### src/rtl/mips_pkg.sv
// Shared encodings for the multicycle MIPS controller.
// MC_CONTROL_ADDI_EN adds the ADDI_EXEC/ADDI_WB states.
package mips_pkg;

    localparam logic [5:0] OP_RTYPE = 6'b000000;
    localparam logic [5:0] OP_LW    = 6'b100011;
    localparam logic [5:0] OP_SW    = 6'b101011;
    localparam logic [5:0] OP_BEQ   = 6'b000100;
    localparam logic [5:0] OP_J     = 6'b000010;
    localparam logic [5:0] OP_ADDI  = 6'b001000;

    typedef enum logic [1:0] {
        ALU_ADD   = 2'b00,
        ALU_SUB   = 2'b01,
        ALU_FUNCT = 2'b10
    } alu_op_e;

    typedef enum logic [1:0] {
        SRCB_REG     = 2'b00,
        SRCB_FOUR    = 2'b01,
        SRCB_IMM     = 2'b10,
        SRCB_IMM_SH2 = 2'b11
    } alu_src_b_e;

    typedef enum logic [1:0] {
        PCSRC_ALU    = 2'b00,
        PCSRC_ALUOUT = 2'b01,
        PCSRC_JUMP   = 2'b10
    } pc_src_e;

    typedef enum logic [3:0] {
        S_IDLE     = 4'd0,
        S_FETCH    = 4'd1,
        S_DECODE   = 4'd2,
        S_MEM_ADDR = 4'd3,
        S_MEM_RD   = 4'd4,
        S_MEM_WB   = 4'd5,
        S_MEM_WR   = 4'd6,
        S_R_EXEC   = 4'd7,
        S_R_WB     = 4'd8,
        S_BRANCH   = 4'd9,
        S_JUMP     = 4'd10
`ifdef MC_CONTROL_ADDI_EN
        ,
        S_ADDI_EXEC = 4'd11,
        S_ADDI_WB   = 4'd12
`endif
    } state_e;

    // States that wait on mem_ready and are guarded by the timeout.
    function automatic logic is_mem_state(input state_e s);
        return (s == S_FETCH) || (s == S_MEM_RD) || (s == S_MEM_WR);
    endfunction

endpackage

### src/rtl/mem_wait_timer.sv
// Saturating wait counter for memory states; flags expiry when the
// limit has been reached and memory is still not ready.
module mem_wait_timer #(
    parameter int unsigned WAIT_LIMIT = 15
) (
    input  logic clk,
    input  logic reset_n,
    input  logic start_i,
    input  logic active_i,
    input  logic ready_i,
    output logic expired_o
);

    localparam int unsigned CW = (WAIT_LIMIT < 1) ? 1 : $clog2(WAIT_LIMIT + 1);
    localparam logic [CW-1:0] LIMIT = CW'(WAIT_LIMIT);

    logic [CW-1:0] count_q, count_d;
    logic          at_limit;

    assign at_limit = (count_q == LIMIT);

    always_comb begin
        count_d = count_q;
        if (start_i) begin
            count_d = '0;
        end else if (active_i && !ready_i && !at_limit) begin
            count_d = count_q + CW'(1);
        end
    end

    always_ff @(posedge clk or negedge reset_n) begin
        if (!reset_n) begin
            count_q <= '0;
        end else begin
            count_q <= count_d;
        end
    end

    // Ready in the limit cycle completes the access instead of expiring.
    assign expired_o = active_i && !ready_i && at_limit;

endmodule

### src/rtl/mc_control.sv
// Multicycle MIPS main control FSM with memory-wait timeout.
// Define MC_CONTROL_ADDI_EN to support ADDI (opcode 001000).
module mc_control
    import mips_pkg::*;
#(
    parameter int unsigned WAIT_LIMIT = 15
) (
    input  logic       clk,
    input  logic       reset_n,
    input  logic [5:0] opcode,
    input  logic       mem_ready,
    output logic [1:0] aluOP,
    output logic       ALUSrcA,
    output logic [1:0] ALUSrcB,
    output logic [1:0] PCSource,
    output logic       PCWrite,
    output logic       PCWriteCond,
    output logic       IorD,
    output logic       MemRead,
    output logic       MemWrite,
    output logic       IRWrite,
    output logic       MemtoReg,
    output logic       RegWrite,
    output logic       RegDst,
    output logic       bus_err,
    output logic       illegal_op,
    output logic [3:0] state_dbg
);

    state_e     state_q, state_d;
    logic       timeout;
    logic       mem_entry;
    alu_op_e    alu_op;
    alu_src_b_e src_b;
    pc_src_e    pc_src;

    assign mem_entry = is_mem_state(state_d) && (state_d != state_q);

    mem_wait_timer #(
        .WAIT_LIMIT(WAIT_LIMIT)
    ) u_wait_timer (
        .clk      (clk),
        .reset_n  (reset_n),
        .start_i  (mem_entry),
        .active_i (is_mem_state(state_q)),
        .ready_i  (mem_ready),
        .expired_o(timeout)
    );

    always_ff @(posedge clk or negedge reset_n) begin
        if (!reset_n) begin
            state_q <= S_IDLE;
        end else begin
            state_q <= state_d;
        end
    end

    always_comb begin
        state_d    = state_q;
        illegal_op = 1'b0;
        case (state_q)
            S_IDLE:  state_d = S_FETCH;
            S_FETCH: begin
                if (mem_ready)    state_d = S_DECODE;
                else if (timeout) state_d = S_IDLE;
            end
            S_DECODE: begin
                case (opcode)
                    OP_LW, OP_SW: state_d = S_MEM_ADDR;
                    OP_RTYPE:     state_d = S_R_EXEC;
                    OP_BEQ:       state_d = S_BRANCH;
                    OP_J:         state_d = S_JUMP;
`ifdef MC_CONTROL_ADDI_EN
                    OP_ADDI:      state_d = S_ADDI_EXEC;
`endif
                    default: begin
                        state_d    = S_FETCH;
                        illegal_op = 1'b1;
                    end
                endcase
            end
            S_MEM_ADDR: state_d = (opcode == OP_SW) ? S_MEM_WR : S_MEM_RD;
            S_MEM_RD: begin
                if (mem_ready)    state_d = S_MEM_WB;
                else if (timeout) state_d = S_IDLE;
            end
            S_MEM_WB: state_d = S_FETCH;
            S_MEM_WR: begin
                if (mem_ready)    state_d = S_FETCH;
                else if (timeout) state_d = S_IDLE;
            end
            S_R_EXEC: state_d = S_R_WB;
            S_R_WB:   state_d = S_FETCH;
            S_BRANCH: state_d = S_FETCH;
            S_JUMP:   state_d = S_FETCH;
`ifdef MC_CONTROL_ADDI_EN
            S_ADDI_EXEC: state_d = S_ADDI_WB;
            S_ADDI_WB:   state_d = S_FETCH;
`endif
            default: state_d = S_IDLE;
        endcase
    end

    always_comb begin
        alu_op      = ALU_ADD;
        src_b       = SRCB_REG;
        pc_src      = PCSRC_ALU;
        ALUSrcA     = 1'b0;
        PCWrite     = 1'b0;
        PCWriteCond = 1'b0;
        IorD        = 1'b0;
        MemRead     = 1'b0;
        MemWrite    = 1'b0;
        IRWrite     = 1'b0;
        MemtoReg    = 1'b0;
        RegWrite    = 1'b0;
        RegDst      = 1'b0;
        case (state_q)
            S_FETCH: begin
                MemRead = 1'b1;
                src_b   = SRCB_FOUR;
                IRWrite = mem_ready;
                PCWrite = mem_ready;
            end
            S_DECODE:   src_b = SRCB_IMM_SH2;
            S_MEM_ADDR: begin
                ALUSrcA = 1'b1;
                src_b   = SRCB_IMM;
            end
            S_MEM_RD: begin
                MemRead = 1'b1;
                IorD    = 1'b1;
            end
            S_MEM_WB: begin
                RegWrite = 1'b1;
                MemtoReg = 1'b1;
            end
            S_MEM_WR: begin
                MemWrite = !timeout;
                IorD     = 1'b1;
            end
            S_R_EXEC: begin
                ALUSrcA = 1'b1;
                alu_op  = ALU_FUNCT;
            end
            S_R_WB: begin
                RegWrite = 1'b1;
                RegDst   = 1'b1;
            end
            S_BRANCH: begin
                ALUSrcA     = 1'b1;
                alu_op      = ALU_SUB;
                PCWriteCond = 1'b1;
                pc_src      = PCSRC_ALUOUT;
            end
            S_JUMP: begin
                PCWrite = 1'b1;
                pc_src  = PCSRC_JUMP;
            end
`ifdef MC_CONTROL_ADDI_EN
            S_ADDI_EXEC: begin
                ALUSrcA = 1'b1;
                src_b   = SRCB_IMM;
            end
            S_ADDI_WB: RegWrite = 1'b1;
`endif
            default: ;
        endcase
    end

    assign aluOP     = alu_op;
    assign ALUSrcB   = src_b;
    assign PCSource  = pc_src;
    assign bus_err   = timeout;
    assign state_dbg = state_q;

endmodule
### config.mk
export PLATFORM = asap7
export DESIGN_NAME = mc_control
export DESIGN_NICKNAME = d
export VERILOG_FILES = /design/src/rtl/mips_pkg.sv /design/src/rtl/mem_wait_timer.sv /design/src/rtl/mc_control.sv
export SDC_FILE = /design/constraint.sdc
export NUM_CORES = 1
export LEC_CHECK = 0
export BUFFER_PORTS_ARGS = -buffer_cell BUFx2_ASAP7_75t_R
export CAP_MARGIN = 20
export CORE_ASPECT_RATIO = 0.7
export CORE_MARGIN = 2
export CORE_UTILIZATION = 51
export CORNER = TC
export CTS_BUF_LIST = BUFx16f_ASAP7_75t_R
export DETAILED_ROUTE_END_ITERATION = 8
export PLACE_DENSITY = 0.81
export SYNTH_ARGS = -nofsm -noshare
export SYNTH_HDL_FRONTEND = slang
export SYNTH_HIERARCHICAL = 1
export SYNTH_MINIMUM_KEEP_SIZE = 0
export SYNTH_SLANG_ARGS = --single-unit
export TNS_END_PERCENT = 50
### constraint.sdc
# times in ps, capacitances in fF
create_clock -name clk -period 600 [get_ports clk]
set_input_delay 30 -clock clk [delete_from_list [all_inputs] [get_ports clk]]
set_output_delay 30 -clock clk [all_outputs]
set_load 2 [all_outputs]
### asap7_excerpts/config.mk
# Excerpt of asap7/config.mk
# A value set with ?= is a default, which the design's own settings replace.
export DONT_USE_CELLS          = *x1p*_ASAP7* *xp*_ASAP7*
export DONT_USE_CELLS          += SDF* ICG*
export IO_PLACER_H             ?= M4
export IO_PLACER_V             ?= M5
export MIN_ROUTING_LAYER       ?= M2
export MIN_CLK_ROUTING_LAYER   ?= M4
export MAX_ROUTING_LAYER       ?= M7
### asap7_excerpts/tech.lef
# Excerpt of asap7/lef/asap7_tech_1x_201209.lef
LAYER M2
  TYPE ROUTING ;
  DIRECTION HORIZONTAL ;
  WIDTH 0.018 ;
  PITCH 0.045 0.036 ;
END M2
LAYER M3
  TYPE ROUTING ;
  DIRECTION VERTICAL ;
  PITCH 0.036 ;
  WIDTH 0.018 ;
END M3
LAYER M4
  TYPE ROUTING ;
  DIRECTION HORIZONTAL ;
  PITCH 0.048 ;
  WIDTH 0.024 ;
END M4
LAYER M5
  TYPE ROUTING ;
  DIRECTION VERTICAL ;
  PITCH 0.048 ;
  WIDTH 0.024 ;
END M5
LAYER M6
  TYPE ROUTING ;
  DIRECTION HORIZONTAL ;
  PITCH 0.064 ;
  WIDTH 0.032 ;
END M6
LAYER M7
  TYPE ROUTING ;
  DIRECTION VERTICAL ;
  PITCH 0.064 ;
  WIDTH 0.032 ;
  TYPE ROUTING ;
  DIRECTION VERTICAL ;
END M7
# Excerpt of asap7/lef/asap7sc7p5t_28_R_1x_220121a.lef
SITE asap7sc7p5t
  CLASS CORE ;
  SIZE 0.054 BY 0.270 ;
END asap7sc7p5t
### asap7_excerpts/setRC.tcl
# Excerpt of asap7/setRC.tcl
# kohm/um and fF/um, for estimates until the routed wires are extracted.
set_layer_rc -layer M2 -resistance 4.62311E-02 -capacitance 1.84542E-01
set_layer_rc -layer M3 -resistance 3.63251E-02 -capacitance 1.53955E-01
set_layer_rc -layer M4 -resistance 2.03083E-02 -capacitance 1.89434E-01
set_layer_rc -layer M5 -resistance 1.93005E-02 -capacitance 1.71593E-01
set_layer_rc -layer M6 -resistance 1.18619E-02 -capacitance 1.76146E-01
set_layer_rc -layer M7 -resistance 1.25311E-02 -capacitance 1.47030E-01
set_wire_rc -signal -resistance 3.23151E-02 -capacitance 1.73323E-01
set_wire_rc -clock -resistance 5.13971E-02 -capacitance 1.44549E-01
### asap7_excerpts/cells.lib
/* Excerpt of the cell library that the flow read, with its values unchanged. Cells: for some kinds
   of gate, the type with the most instances after synthesis of the first run. It also covers part
   of the worst setup path after layout of the first run. Some of that path's arcs have their delay
   table, with only the index points near the path's slews and loads. Of an arc's conditions, only
   those that set its delay on the path are kept. The other tables are samples, cut to their first
   index points. All files have the units and conditions of the first. Everything else is left out.
   */
/* asap7/lib/NLDM/asap7sc7p5t_AO_RVT_TT_nldm_211120.lib.gz */
library (asap7sc7p5t_AO_RVT_TT_nldm_211120) {
  delay_model : table_lookup;
  capacitive_load_unit (1,ff);
  leakage_power_unit : "1pW";
  time_unit : "1ps";
  voltage_unit : "1V";
  nom_temperature : 25;
  nom_voltage : 0.7;
  operating_conditions (PVT_0P7V_25C) {
    process : 1;
    temperature : 25;
    voltage : 0.7;
  }
  lu_table_template (delay_template_7x7_x1) {
    variable_1 : input_net_transition;
    variable_2 : total_output_net_capacitance;
  }
  cell (AO21x1_ASAP7_75t_R) {
    area : 0.08748;
    leakage_power () {
      value : 121.333;
    }
    pin (Y) {
      direction : output;
      function : "(A1 * A2) + (B)";
    }
    pin (A1) {
      direction : input;
      capacitance : 0.556025;
    }
    pin (A2) {
      direction : input;
      capacitance : 0.57002;
    }
    pin (B) {
      direction : input;
      capacitance : 0.570737;
    }
  }
  cell (AOI211x1_ASAP7_75t_R) {
    area : 0.17496;
    pin (Y) {
      direction : output;
      function : "(!A1 * !B * !C) + (!A2 * !B * !C)";
      timing () {
        related_pin : "C";
        timing_sense : negative_unate;
        timing_type : combinational;
        when : "(!A1 * A2 * !B)";
        cell_rise (delay_template_7x7_x1) {
          index_1 ("20, 40");
          index_2 ("0.72, 1.44");
          values ( \
            "16.3941, 20.7176", \
            "20.5905, 26.1883" \
          );
        }
      }
    }
    pin (A1) {
      direction : input;
      capacitance : 0.821352;
    }
    pin (A2) {
      direction : input;
      capacitance : 0.905058;
    }
    pin (B) {
      direction : input;
      capacitance : 0.880672;
    }
    pin (C) {
      direction : input;
      capacitance : 0.96419;
    }
  }
}
/* asap7/lib/NLDM/asap7sc7p5t_INVBUF_RVT_TT_nldm_220122.lib.gz */
library (asap7sc7p5t_INVBUF_RVT_TT_nldm_211120) {
  lu_table_template (delay_template_7x7_x1) {
    variable_1 : input_net_transition;
    variable_2 : total_output_net_capacitance;
  }
  cell (INVx1_ASAP7_75t_R) {
    area : 0.04374;
    leakage_power () {
      value : 51.1588;
    }
    pin (Y) {
      direction : output;
      function : "!A";
    }
    pin (A) {
      direction : input;
      capacitance : 0.619928;
    }
  }
  cell (INVx2_ASAP7_75t_R) {
    area : 0.05832;
    pin (Y) {
      direction : output;
      function : "!A";
      timing () {
        related_pin : "A";
        timing_sense : negative_unate;
        timing_type : combinational;
        cell_fall (delay_template_7x7_x1) {
          index_1 ("10, 20");
          index_2 ("1.44, 2.88");
          values ( \
            "7.30973, 9.83937", \
            "9.59509, 12.9774" \
          );
        }
      }
    }
    pin (A) {
      direction : input;
      capacitance : 1.19281;
    }
  }
}
/* asap7/lib/NLDM/asap7sc7p5t_OA_RVT_TT_nldm_211120.lib.gz */
library (asap7sc7p5t_OA_RVT_TT_nldm_211120) {
  lu_table_template (delay_template_7x7_x1) {
    variable_1 : input_net_transition;
    variable_2 : total_output_net_capacitance;
  }
  cell (OA211x2_ASAP7_75t_R) {
    area : 0.11664;
    pin (Y) {
      direction : output;
      function : "(A1 * B * C) + (A2 * B * C)";
      timing () {
        related_pin : "B";
        timing_sense : positive_unate;
        timing_type : combinational;
        when : "(A1 * A2 * C)";
        cell_fall (delay_template_7x7_x1) {
          index_1 ("5, 10, 20");
          index_2 ("1.44, 2.88");
          values ( \
            "35.09, 39.0991", \
            "36.8354, 40.8781", \
            "40.1358, 44.159" \
          );
        }
      }
    }
    pin (A1) {
      direction : input;
      capacitance : 0.488092;
    }
    pin (A2) {
      direction : input;
      capacitance : 0.516908;
    }
    pin (B) {
      direction : input;
      capacitance : 0.393812;
    }
    pin (C) {
      direction : input;
      capacitance : 0.404454;
    }
  }
}
/* asap7/lib/NLDM/asap7sc7p5t_SEQ_RVT_TT_nldm_220123.lib */
library (asap7sc7p5t_SEQ_RVT_TT_nldm_220123) {
  lu_table_template (delay_template_7x7) {
    variable_1 : input_net_transition;
    variable_2 : total_output_net_capacitance;
  }
  power_lut_template (passive_power_template_7x1) {
    variable_1 : input_transition_time;
  }
  cell (DFFASRHQNx1_ASAP7_75t_R) {
    area : 0.37908;
    leakage_power () {
      value : 288.555;
    }
    pin (QN) {
      direction : output;
      function : "IQN";
      timing () {
        related_pin : "CLK";
        timing_sense : non_unate;
        timing_type : rising_edge;
        cell_fall (delay_template_7x7) {
          index_1 ("5, 10");
          index_2 ("2.88, 5.76, 11.52");
          values ( \
            "67.2161, 80.6453, 102.26", \
            "68.9454, 82.3745, 103.994" \
          );
        }
      }
    }
    pin (CLK) {
      direction : input;
      capacitance : 0.462899;
      internal_power () {
        when : "(!D * !RESETN * !SETN * !QN)";
        rise_power (passive_power_template_7x1) {
          index_1 ("5, 10, 20");
          values ( \
            "0.267014, 0.264108, 0.259228" \
          );
        }
      }
    }
    pin (D) {
      direction : input;
      capacitance : 0.561679;
    }
    pin (RESETN) {
      direction : input;
      capacitance : 0.73979;
    }
    pin (SETN) {
      direction : input;
      capacitance : 1.07945;
    }
    ff (IQN,IQNN) {
      clear : "!SETN";
      clocked_on : "CLK";
      next_state : "!D";
      preset : "!RESETN";
    }
  }
}
/* asap7/lib/NLDM/asap7sc7p5t_SIMPLE_RVT_TT_nldm_211120.lib.gz */
library (asap7sc7p5t_SIMPLE_RVT_TT_nldm_211120) {
  lu_table_template (delay_template_7x7_x1) {
    variable_1 : input_net_transition;
    variable_2 : total_output_net_capacitance;
  }
  cell (AND3x1_ASAP7_75t_R) {
    area : 0.08748;
    leakage_power () {
      value : 100.76;
    }
    pin (Y) {
      direction : output;
      function : "(A * B * C)";
    }
    pin (A) {
      direction : input;
      capacitance : 0.589755;
    }
    pin (B) {
      direction : input;
      capacitance : 0.553015;
    }
    pin (C) {
      direction : input;
      capacitance : 0.55229;
    }
  }
  cell (NOR2x1_ASAP7_75t_R) {
    area : 0.08748;
    pin (Y) {
      direction : output;
      function : "(!A * !B)";
      timing () {
        related_pin : "B";
        timing_sense : negative_unate;
        timing_type : combinational;
        cell_rise (delay_template_7x7_x1) {
          index_1 ("10, 20, 40");
          index_2 ("0.72, 1.44, 2.88, 5.76");
          values ( \
            "9.71345, 12.7294, 18.3724, 29.6078", \
            "12.2779, 15.8252, 21.623, 32.8967", \
            "15.6756, 20.4139, 27.8606, 39.4473" \
          );
        }
      }
    }
    pin (A) {
      direction : input;
      capacitance : 1.00136;
    }
    pin (B) {
      direction : input;
      capacitance : 1.01718;
    }
  }
  cell (OR2x2_ASAP7_75t_R) {
    area : 0.08748;
    pin (Y) {
      direction : output;
      function : "(A) + (B)";
      timing () {
        related_pin : "B";
        timing_sense : positive_unate;
        timing_type : combinational;
        cell_rise (delay_template_7x7_x1) {
          index_1 ("10, 20, 40");
          index_2 ("2.88, 5.76");
          values ( \
            "23.0386, 29.118", \
            "26.2979, 32.3602", \
            "31.9444, 38.0688" \
          );
        }
      }
    }
    pin (A) {
      direction : input;
      capacitance : 0.506717;
    }
    pin (B) {
      direction : input;
      capacitance : 0.520764;
    }
  }
}
; Use of the excerpt's cells after synthesis of the first run
[synth_cell_usage]
columns = cell, n, area_um2
row1 = AND3x1, 10, 0.875
row2 = INVx1, 9, 0.394
row3 = DFFASRHQNx1, 8, 3.033
row4 = AO21x1, 7, 0.612
row5 = NOR2x1, 7, 0.612
row6 = OR2x2, 6, 0.525
row7 = AOI211x1, 4, 0.700
row8 = INVx2, 3, 0.175
row9 = OA211x2, 2, 0.233
row10 = types not in the excerpt (20), 44, 4.549
row11 = all cells, 100, 11.708

; Cell delays on the worst setup path of the routed design of the first run
; Extracted parasitics: loads include the wires, and delays are computed at the effective capacitance, not at the whole load.
[layout_launch]
kind = reg2reg
launch_clk_at_ps = 34.3
[layout_path_arcs]
columns = cell, pins, edges, wire_delay_in_ps, input_transition_ps, fanout, output_load_fF, cell_delay_ps
row1 = DFFASRHQNx1, CLK to QN, rise to fall, 0.0, 7.1, 10, 9.48, 94.2
row2 = INVx5, A to Y, fall to rise, 2.1, 85.7, 8, 5.85, 25.5
row3 = AND3x1, B to Y, rise to rise, 0.8, 30.5, 4, 2.85, 38.5
row4 = OR2x2, B to Y, rise to rise, 0.1, 32.6, 4, 2.95, 29.9
row5 = INVx2, A to Y, rise to fall, 0.3, 18.2, 4, 2.36, 11.2
row6 = OR4x1, C to Y, fall to fall, 0.2, 12.5, 2, 2.23, 45.1
row7 = NOR2x1, B to Y, fall to rise, 0.2, 25.6, 3, 2.53, 21.7
row8 = NOR2x1, A to Y, rise to fall, 0.2, 29.5, 3, 2.68, 23.6
row9 = OR3x1, C to Y, fall to fall, 0.5, 27.3, 1, 0.43, 31.0
row10 = OA211x2, B to Y, fall to fall, 0.0, 11.8, 2, 1.41, 37.3
row11 = OA21x2, A1 to Y, fall to fall, 0.2, 15.3, 1, 0.49, 24.1
row12 = AO32x1, A3 to Y, fall to fall, 0.0, 8.1, 4, 4.32, 44.7
row13 = AOI211x1, C to Y, fall to rise, 0.3, 36.8, 1, 0.67, 19.5
[layout_path_end]
arrival_time_ps = 485.6
required_ps = 611.7
path_slack_ps = 126.0

==> results of run 1 <==
flip-flops by register name, summed over array words and instances (netlist names):
name and cells:
u_wait_timer/count_q 4, state_dbg 4
layout by cell type (no fill, tap or decap):
| master | count |
|---|---|
| DFFASRHQNx1 | 8 |
| AO32x1 | 1 |
| INVx5 | 1 |
| AO21x1 | 7 |
| OR5x2 | 1 |
| OA21x2 | 3 |
| AND3x1 | 10 |
| BUFx2 | 31 |
| OR3x1 | 5 |
| AOI22x1 | 1 |
| OA211x2 | 2 |
| AOI211x1 | 4 |
| NOR2x1 | 7 |
| OR2x2 | 6 |
| TIEHIx1 | 8 |
| NAND2x2 | 1 |
| AND2x4 | 1 |
| AND2x2 | 8 |
| BUFx16f | 3 |
| XNOR2x2 | 1 |
| NAND3x1 | 1 |
| OR4x1 | 3 |
| AND5x1 | 2 |
| OR5x1 | 1 |
| INVx1 | 9 |
| AOI21x1 | 2 |
| INVx2 | 3 |
| AND4x1 | 2 |
cell type report:
type | count | area, um2 | share of cell area, %
clock buffer | 3 | 0.962 | 6.33
multi-input combinational | 69 | 7.10 | 46.7
inverter | 13 | 0.671 | 4.41
sequential | 8 | 3.03 | 20.0
tie | 8 | 0.350 | 2.30
tap | 28 | 0.816 | 5.37
timing repair buffer | 31 | 2.26 | 14.9
metal layers:
layer	GRT usage [%]	vias up	wire length, um
M7	0	-	0
M6	0	0	0
M5	2.69	0	15
M4	1.46	20	39
M3	7.85	87	121
M2	9.85	552	105
M1	-	400	-
worst register-to-register path, delay by kind of cell (launching register included):
| kind | cells | stage delay, ps |
|---|---|---|
| buffers and inverters | 2 | 39 |
| and+or+nand+nor | 6 | 192 |
| DFF | 1 | 94 |
| AOI/OAI and AO/OA | 4 | 126 |
cell families after synthesis:
family | share of synthesized area (%)
AND/OR/NAND/NOR | 39.2
buffers and inverters | 12.7
AO/OA/AOI/OAI | 20.0
flip-flops | 25.9
other | 0.747
XOR/XNOR | 1.37
path summary, 6_finish.rpt:
check	startpoint	to	slack [ps]	cells after the start
max	state_dbg[0]	u_wait_timer/count_q[2]	126	12
min	reset_n	u_wait_timer/count_q[0]	9	2
max reg2reg	state_dbg[0]	u_wait_timer/count_q[2]	126	12
min reg2reg	u_wait_timer/count_q[3]	u_wait_timer/count_q[3]	64	1
max in group asynchronous	reset_n	u_wait_timer/count_q[2]	579	2
min in group clk	opcode[1]	state_dbg[0]	41	3
power by group:
part	internal, mW	total, mW	switching, mW
logic	0.0463	0.0938	0.0475
clock network	0.0344	0.0424	0.00795
registers	0.0204	0.0336	0.0132
total	0.101	0.170	0.0686
through the flow:
step / std cells / area (um2) / util [%]
after global placement: 156 / 14.2 / 66.1
after floorplan: 106 / 12.0 / -
after global routing: 160 / 15.2 / 70.9
after CTS: 160 / 15.2 / 70.9
after detailed placement: 156 / 14.2 / 66.1
final: 160 / 15.2 / 70.9
==> results by group, run 1 <==
Status
  – Status: complete, no violations

STA
  – Final setup viols: 0
  – Final count of hold timing violations: 0
  – RSZ-0062 raised after global routing: no
  – Worst hold slack: 9.30 ps
  – Layout Skew: 0.899 ps
  – Slew Viols, Final: 0
  – Worst Setup Slack, final: 126 ps
  – Min Tclk post-route: 474 ps
  – Slew HR: 68.1%
  – Worst-Margin Slew: 102 ps
  – Max Freq: 2.11 GHz
  – Fin crit share: 79.0%
  – TNS Setup: 0 ps

Clocking
  – H-tree levels: 1
  – Hold buffers post-CTS: 1
  – Post_cts resized: 0
  – TritonCTS Buffers: 3
  – Worst skew pair latency: 34 ps
  – Clock Tree Root: BUFx16f
  – Max clock buf depth: 2
  – Setup bufs post-CTS: 0
  – CTS Sinks: 8
  – TritonCTS clock tree: built
  – Clock transition at the registers of the reported paths: 7 ps

Global route
  – Total grt overflow: 0
  – First-pass GRT wire length: 461 um
  – All-Layer GR Usage: 4.46%
  – Largest net degree at the start of global routing: 13
  – Vias in the first global route: 973

Pwr
  – Power Density: 11,200 mW/mm2
  – P_leak: 12.8 nW
  – Total Power: 170 uW
  – Peak supply drop: 4710 uV

Critical path
  – Crit path DAT: 486 ps
  – Slowest cell on the critical path: DFFASRHQNx1
  – Setup crit end kind: register
  – Critical path class: reg2reg
  – Critical path peak fanout: 10
  – WP data required: 612 ps
  – Critical path's top delay family: simple AND/OR/NAND/NOR gates
  – CP Buf/Inv Count: 2
  – CP Cell Sequence: INVx5, AND3x1, OR2x2, INVx2, OR4x1, NOR2x1, NOR2x1, OR3x1, OA211x2, OA21x2, AO32x1, AOI211x1
  – Worst stage delay on the critical path: 94 ps
  – Top cell by count, worst path: NOR2x1
  – Crit start category: register

Synth
  – FF+latch count, synth: 8
  – Seq/Total Area, Yosys: 25.9%
  – Top-count cell post-synth: AND3x1
  – Post-synth top area share: 25.9%
  – Post-synthesis instance area: 11.7 um2
  – Distinct cells, synth: 29
  – Synth Instances: 100
  – Top FF cell, synth: DFFASRHQNx1
  – Commonest cells post-synth: 10 x AND3x1, 9 x INVx1, 8 x AND2x2, 8 x DFFASRHQNx1
  – Yosys top cell by area: DFFASRHQNx1
  – Synth Warn #: 33
  – Top post-synthesis cells by area: DFFASRHQNx1 26%, AND3x1 7.5%, AND2x2 6.0%
  – Ys async rst share: 100%
  – Syn Area/Cell: 0.117 um2

Die
  – Die area: 77.9 um2
  – Die width: 9.73 um
  – Core Area: 21.4 um2
  – Rows: 14
  – Die height: 8.01 um
  – # IOs: 31
  – Initial Util: 54.6%

Layout
  – Area Overhead vs Synth: 29.8%
  – Share of cells above drive strength 1: 46.2%
  – Layout net count: 143
  – Filler cells: 124
  – Ant diodes: 0

Route
  – Remaining DRCs: 0
  – Final WL: 281 um
  – Post-DRT Antenna Nets: 0
  – Post-DR wirelength/cell: 1.76 um
  – Initial DRC count: 36
  – Via density: 6.62
  – Routed via count: 1,059
  – First-pass detailed-route iteration total: 4

Placed design
  – DP Wirelength: 234 um
  – Port bufs: 30
  – Final RePlAce weighted congestion: 0.492
  – Pre-CTS WS: 126 ps

Flow run
  – Max-cap viol count: 0

Hold path
  – HP Class: in2async
Note: power is estimated with default switching activity, not from simulation.
==> run 2: changes to the inputs <==
Clock period 600 ps to 493 ps, I/O delays scaled along.
==> run 2 against run 1 <==
Compared with the run above: first-iteration DRC count grew 2.8%; largest power group unchanged; register-to-register slack lost 100 ps; flip-flop and latch count is the same; combinational power grew 33%; wire length grew 6.4%; largest cell class unchanged; critical path depth is the same; critical path type unchanged; worst setup slack lost 100 ps; non-clock buffer count grew 3; global-route usage grew 0.26 points; die area is the same; clock skew grew 0.37 ps; fmax grew 1.5%.
==> results by group, run 2 (synthesis results as in run 1) <==
Pwr
  – NetSw: 86.2 uW (+26%)
  – Sequential power share: 16.6% (-3.2 points)
  – P_leak: 13.2 nW (+3.5%)
  – Switching portion of total power: 40.7% (+0.20 points)
  – Power Density: 13,700 mW/mm2 (+23%)
  – P_int: 126 uW (+24%)
  – Clock power frac: 24.5% (-0.5 points)
  – Gate power share: 58.9% (+3.6 points)
  – Peak supply drop: 5940 uV (+26%)

STA
  – Min Tclk post-route: 467 ps (-7.03 ps)
  – Final setup viols: 0 (unchanged)
  – Max Freq: 2.14 GHz (+1.5%)
  – Slew Viols, Final: 0 (unchanged)
  – Worst-Margin Slew: 70.5 ps (-31.5 ps)
  – Fin crit share: 94.7% (+16 points)
  – Final count of hold timing violations: 0 (unchanged)
  – RSZ-0062 raised after global routing: no
  – Layout Skew: 1.27 ps (+0.371 ps)
  – Worst hold slack: 4.15 ps (-5.15 ps)
  – TNS Setup: 0 ps (unchanged)
  – Slew HR: 78.0% (+9.8 points)

Global route
  – M2 Use GR: 10.3% (+0.43 points)
  – All-Layer GR Usage: 4.73% (+0.26 points)
  – First-pass GRT wire length: 482 um (+4.6%)
  – Most used routing layer: M2
  – M4 Use GR: 2.31% (+0.85 points)
  – Largest net degree at the start of global routing: 12 (-1)
  – Vias in the first global route: 976 (+0.31%)
  – Total grt overflow: 0 (unchanged)
  – Routing usage on M3: 7.85% (unchanged)

Layout
  – Most frequent cells in the layout: 31 x BUFx2, 10 x AND3x1, 9 x INVx1
  – Share of cells above drive strength 1: 47.4% (+1.2 points)
  – Ant diodes: 0 (unchanged)
  – Most common cell after layout, fill and taps aside: BUFx2
  – Layout net count: 146 (+2.1%)
  – Filler cells: 126 (+1.6%)
  – Area Overhead vs Synth: 32.0%

Clocking
  – Post_cts resized: 0 (unchanged)
  – Clock Tree Root: BUFx16f
  – CTS Sinks: 8 (unchanged)
  – Worst skew pair latency: 34 ps (about the same)
  – Setup bufs post-CTS: 0 (unchanged)
  – H-tree levels: 1 (unchanged)
  – TritonCTS clock tree: built
  – Clock transition at the registers of the reported paths: 7 ps (about the same)
  – TritonCTS Buffers: 3 (unchanged)
  – Max clock buf depth: 2 (unchanged)

Route
  – Routed via count: 1,067 (+0.76%)
  – First-pass detailed-route iteration total: 3 (-1)
  – Wl on M2: 107 um (+1.9%)
  – Remaining DRCs: 0 (unchanged)
  – WL M4: 46 um (+18%)
  – Initial DRC count: 37 (+2.8%)
  – Post-DR wirelength/cell: 1.83 um (+4.4%)
  – DR WL M3: 126 um (+4.1%)
  – Post-DRT Antenna Nets: 0 (unchanged)
  – Final WL: 299 um (+6.4%)
  – Via density: 6.55 (-1.1%)

Flow run
  – Max-cap viol count: 0 (unchanged)

Critical path
  – Critical path's top delay family: simple AND/OR/NAND/NOR gates
  – CP Buf/Inv Count: 2 (unchanged)
  – Crit path DAT: 478 ps (-8 ps)
  – WP data required: 504 ps (-108 ps)
  – Critical path peak fanout: 6 (-4)
  – Critical path class: reg2reg
  – Setup crit end kind: register
  – Worst stage delay on the critical path: 83 ps (-11 ps)
  – Crit start category: register
  – Slowest cell on the critical path: DFFASRHQNx1
  – CP Cell Sequence: INVx2, AND3x1, OR2x2, INVx2, OR4x1, NOR2x1, NOR2x1, OR3x1, OA211x2, OA21x2, AO32x1, AOI211x1

Die
  – Die height: 8.01 um (unchanged)
  – # IOs: 31 (unchanged)
  – Die area: 77.9 um2 (unchanged)
  – Core Area: 21.4 um2 (unchanged)
  – Rows: 14 (unchanged)
  – Initial Util: 54.6% (unchanged)
  – Die width: 9.73 um (unchanged)

Placed design
  – Final RePlAce weighted congestion: 0.509 (+3.5%)
  – Port bufs: 30 (unchanged)
  – DP Wirelength: 256 um (+9.2%)

Status
  – Status: complete, no violations

Hold path
  – HP Class: in2async
## run 2: changes by cell type in the layout (fill, tap and decap cells not counted), sizes merged
| cell | before | now |
|---|---|---|
| BUF | 34 | 37 |
## run 2: final cells by class
class / instances / area (um2) / share of cell area, %
Inverter: 13 / 0.671 / 4.34
Tap cell: 28 / 0.816 / 5.28
Timing Repair Buffer: 34 / 2.52 / 16.3
Sequential cell: 8 / 3.03 / 19.6
Tie cell: 8 / 0.350 / 2.26
Clock buffer: 3 / 0.962 / 6.23
Multi-Input combinational cell: 69 / 7.10 / 45.9
## run 2: repair_timing
item	4_1_cts	5_1_grt
hold endpoints to repair	8	0
hold buffers	1	0
setup endpoints to repair	0	0
## run 2: through the flow
stage	total power, mW	cell area (um2)	instances	setup slack [ps]	util [%]
after global routing	0.220	15.5	163	11.9	72.1
after floorplan	0.134	12.0	106	26.4	-
after global placement	0.159	14.4	159	34.9	67.3
after CTS	0.213	15.5	163	28.6	72.1
final	0.212	15.5	163	26.0	72.1
after detailed placement	0.160	14.4	159	28.8	67.3
## run 2: power groups by stage
stage,clock (mW),sequential (mW),combinational [mW]
after CTS,0.0523,0.0351,0.125
after global placement,0,0.0352,0.124
after floorplan,0,0.0327,0.102
final,0.0520,0.0351,0.125
after global routing,0.0534,0.0359,0.130
after detailed placement,0,0.0351,0.125
## run 2: metal layers
layer | vias to the layer above | part of all wire (%)
M3 | 95 | 42
M4 | 17 | 15
M7 | - | 0
M1 | 406 | -
M2 | 549 | 36
M6 | 0 | 0
M5 | 0 | 6.0
## run 2: final timing paths
path | to | cells after the start | from | slack, ps
setup / recovery | u_wait_timer/count_q[2] | 12 | state_dbg[2] | 26
hold / removal | state_dbg[1] | 2 | reset_n | 4
setup reg to reg | u_wait_timer/count_q[2] | 12 | state_dbg[2] | 26
hold reg to reg | u_wait_timer/count_q[3] | 1 | u_wait_timer/count_q[3] | 64
max in group asynchronous | u_wait_timer/count_q[1] | 2 | reset_n | 477
min in group clk | u_wait_timer/count_q[0] | 3 | mem_ready | 36
==> run 3: changes to the inputs <==
Clock period 493 ps to 478 ps, I/O delays scaled along.
==> run 3 against run 2 <==
Compared with the run above: global-route usage is essentially flat; sequential share of layout area down 0.22 points; die area is the same; final area is 1.1% higher; via count is 1.1% lower; critical endpoint unchanged; highest routed layer unchanged.
==> results by group, run 3 (synthesis results as in run 1) <==
Status
  – Status: complete, no violations

Layout
  – Share of cells above drive strength 1: 48.2% (+0.77 points)
  – Area Overhead vs Synth: 33.5%
  – Layout net count: 148 (+1.4%)
  – Ant diodes: 0 (unchanged)
  – Most common cell after layout, fill and taps aside: BUFx2
  – Most frequent cells in the layout: 31 x BUFx2, 10 x AND3x1, 9 x INVx1

Route
  – Routed via count: 1,055 (-1.1%)
  – Initial DRC count: 40 (+8.1%)
  – First-pass detailed-route iteration total: 4 (+1)
  – Remaining DRCs: 0 (unchanged)
  – Post-DR wirelength/cell: 1.78 um (-2.9%)
  – Via density: 6.39 (-2.3%)
  – Final WL: 294 um (-1.7%)
  – Post-DRT Antenna Nets: 0 (unchanged)

Critical path
  – Slowest cell on the critical path: DFFASRHQNx1
  – Worst stage delay on the critical path: 85 ps (+2 ps)
  – Flop-to-flop setup slack: 28 ps (+2 ps)
  – Critical path's top delay family: simple AND/OR/NAND/NOR gates
  – Crit start category: register
  – RR Endpoint: u_wait_timer/count_q[2]
  – Critical path class: reg2reg
  – CP Cell Sequence: INVx2, AND3x1, OR2x2, INVx2, OR4x1, NOR2x1, NOR2x1, OR3x1, OA211x2, OA21x2, AO32x1, AOI211x1
  – Critical path peak fanout: 6 (unchanged)
  – Setup crit end kind: register
  – R2r startpoint: state_dbg[2]
  – Crit path DAT: 461 ps (-17 ps)
  – Stages on worst setup path: 12 (unchanged)
  – R2R cell count: 12 (unchanged)
  – WP data required: 489 ps (-15 ps)
  – CP Buf/Inv Count: 2 (unchanged)

Clocking
  – TritonCTS clock tree: built
  – Max clock buf depth: 2 (unchanged)
  – Setup bufs post-CTS: 0 (unchanged)
  – H-tree levels: 1 (unchanged)
  – Worst skew pair latency: 35 ps (about the same)
  – Clock Tree Root: BUFx16f
  – Clock transition at the registers of the reported paths: 7 ps (about the same)
  – CTS Sinks: 8 (unchanged)
  – TritonCTS Buffers: 3 (unchanged)
  – Post_cts resized: 0 (unchanged)

Placed design
  – DP Wirelength: 253 um (-0.86%)
  – Final RePlAce weighted congestion: 0.498 (-2.2%)
  – Pre-CTS WS: 30.1 ps (+1.38 ps)
  – Port bufs: 30 (unchanged)

Pwr
  – Power Density: 14,200 mW/mm2 (+3.8%)
  – P_leak: 13.5 nW (+2.2%)
  – Peak supply drop: 6510 uV (+9.6%)

Die
  – Die height: 8.01 um (unchanged)
  – Initial Util: 54.6% (unchanged)
  – Die area: 77.9 um2 (unchanged)
  – Die width: 9.73 um (unchanged)
  – Core Area: 21.4 um2 (unchanged)
  – # IOs: 31 (unchanged)
  – Rows: 14 (unchanged)

Global route
  – Largest net degree at the start of global routing: 12 (unchanged)
  – All-Layer GR Usage: 4.71% (-0.017 points)
  – Vias in the first global route: 967 (-0.92%)
  – Total grt overflow: 0 (unchanged)
  – First-pass GRT wire length: 484 um (+0.41%)

STA
  – Slew HR: 76.7% (-1.2 points)
  – Slew Viols, Final: 0 (unchanged)
  – RSZ-0062 raised after global routing: no
  – Layout Skew: 1.30 ps (+0.0316 ps)
  – TNS Setup: 0 ps (unchanged)
  – Worst hold slack: 2.75 ps (-1.40 ps)
  – Fin crit share: 94.1% (-0.57 points)
  – Worst Setup Slack, final: 28.0 ps (+1.92 ps)
  – Max Freq: 2.22 GHz (+3.8%)
  – Final setup viols: 0 (unchanged)
  – Worst-Margin Slew: 74.4 ps (+3.91 ps)
  – Final count of hold timing violations: 0 (unchanged)
  – Min Tclk post-route: 450 ps (-16.9 ps)

Hold path
  – HP Class: in2async

Flow run
  – Max-cap viol count: 0 (unchanged)
-- run 3: cell count changes in the layout (fill, tap and decap cells not counted) --
cell	before	now
BUFx3	3	5
-- run 3: cell type report --
class | count | area (um2)
multi-input combinational | 69 | 7.10
fill | 122 | 5.80
sequential | 8 | 3.03
timing repair buffer | 36 | 2.70
clock buffer | 3 | 0.962
tap | 28 | 0.816
inverter | 13 | 0.671
tie | 8 | 0.350
-- run 3: stage by stage --
step / utilization (%) / cell area [um2] / total power [mW] / instances
2_1_floorplan: - / 12.0 / 0.139 / 106
3_3_place_gp: 68.1 / 14.6 / 0.169 / 161
3_5_place_dp: 68.1 / 14.6 / 0.170 / 161
4_1_cts: 72.9 / 15.6 / 0.224 / 165
5_1_grt: 72.9 / 15.6 / 0.232 / 165
6_report: 72.9 / 15.6 / 0.223 / 165
-- run 3: power by group --
| part | internal [mW] | switching [mW] | total (mW) | leakage [nW] |
|---|---|---|---|---|
| clock | 0.0432 | 0.0104 | 0.0536 | 1.53 |
| combinational | 0.0643 | 0.0684 | 0.133 | 10.7 |
| sequential | 0.0255 | 0.0108 | 0.0363 | 1.23 |
-- run 3: worst max-delay path by stage --
stage                      start                 endpoint  slack, ps
floorplan           state_dbg[2]  u_wait_timer/count_q[0]         11
global placement    state_dbg[2]  u_wait_timer/count_q[2]         38
detailed placement  state_dbg[2]  u_wait_timer/count_q[2]         30
CTS                 state_dbg[2]  u_wait_timer/count_q[2]         30
global route        state_dbg[2]  u_wait_timer/count_q[2]         14
finish              state_dbg[2]  u_wait_timer/count_q[2]         28
-- run 3: routing by layer --
metal	track usage, %	routed length [um]
M5	2.12	14
M2	10.9	110
M3	7.89	120
M7	0	0
M6	0	0
M4	2.16	48
-- run 3: what timing repair did --
action,in CTS,in global routing
setup endpoints to repair,0,0
hold endpoints to repair,8,0
hold buffers,1,0
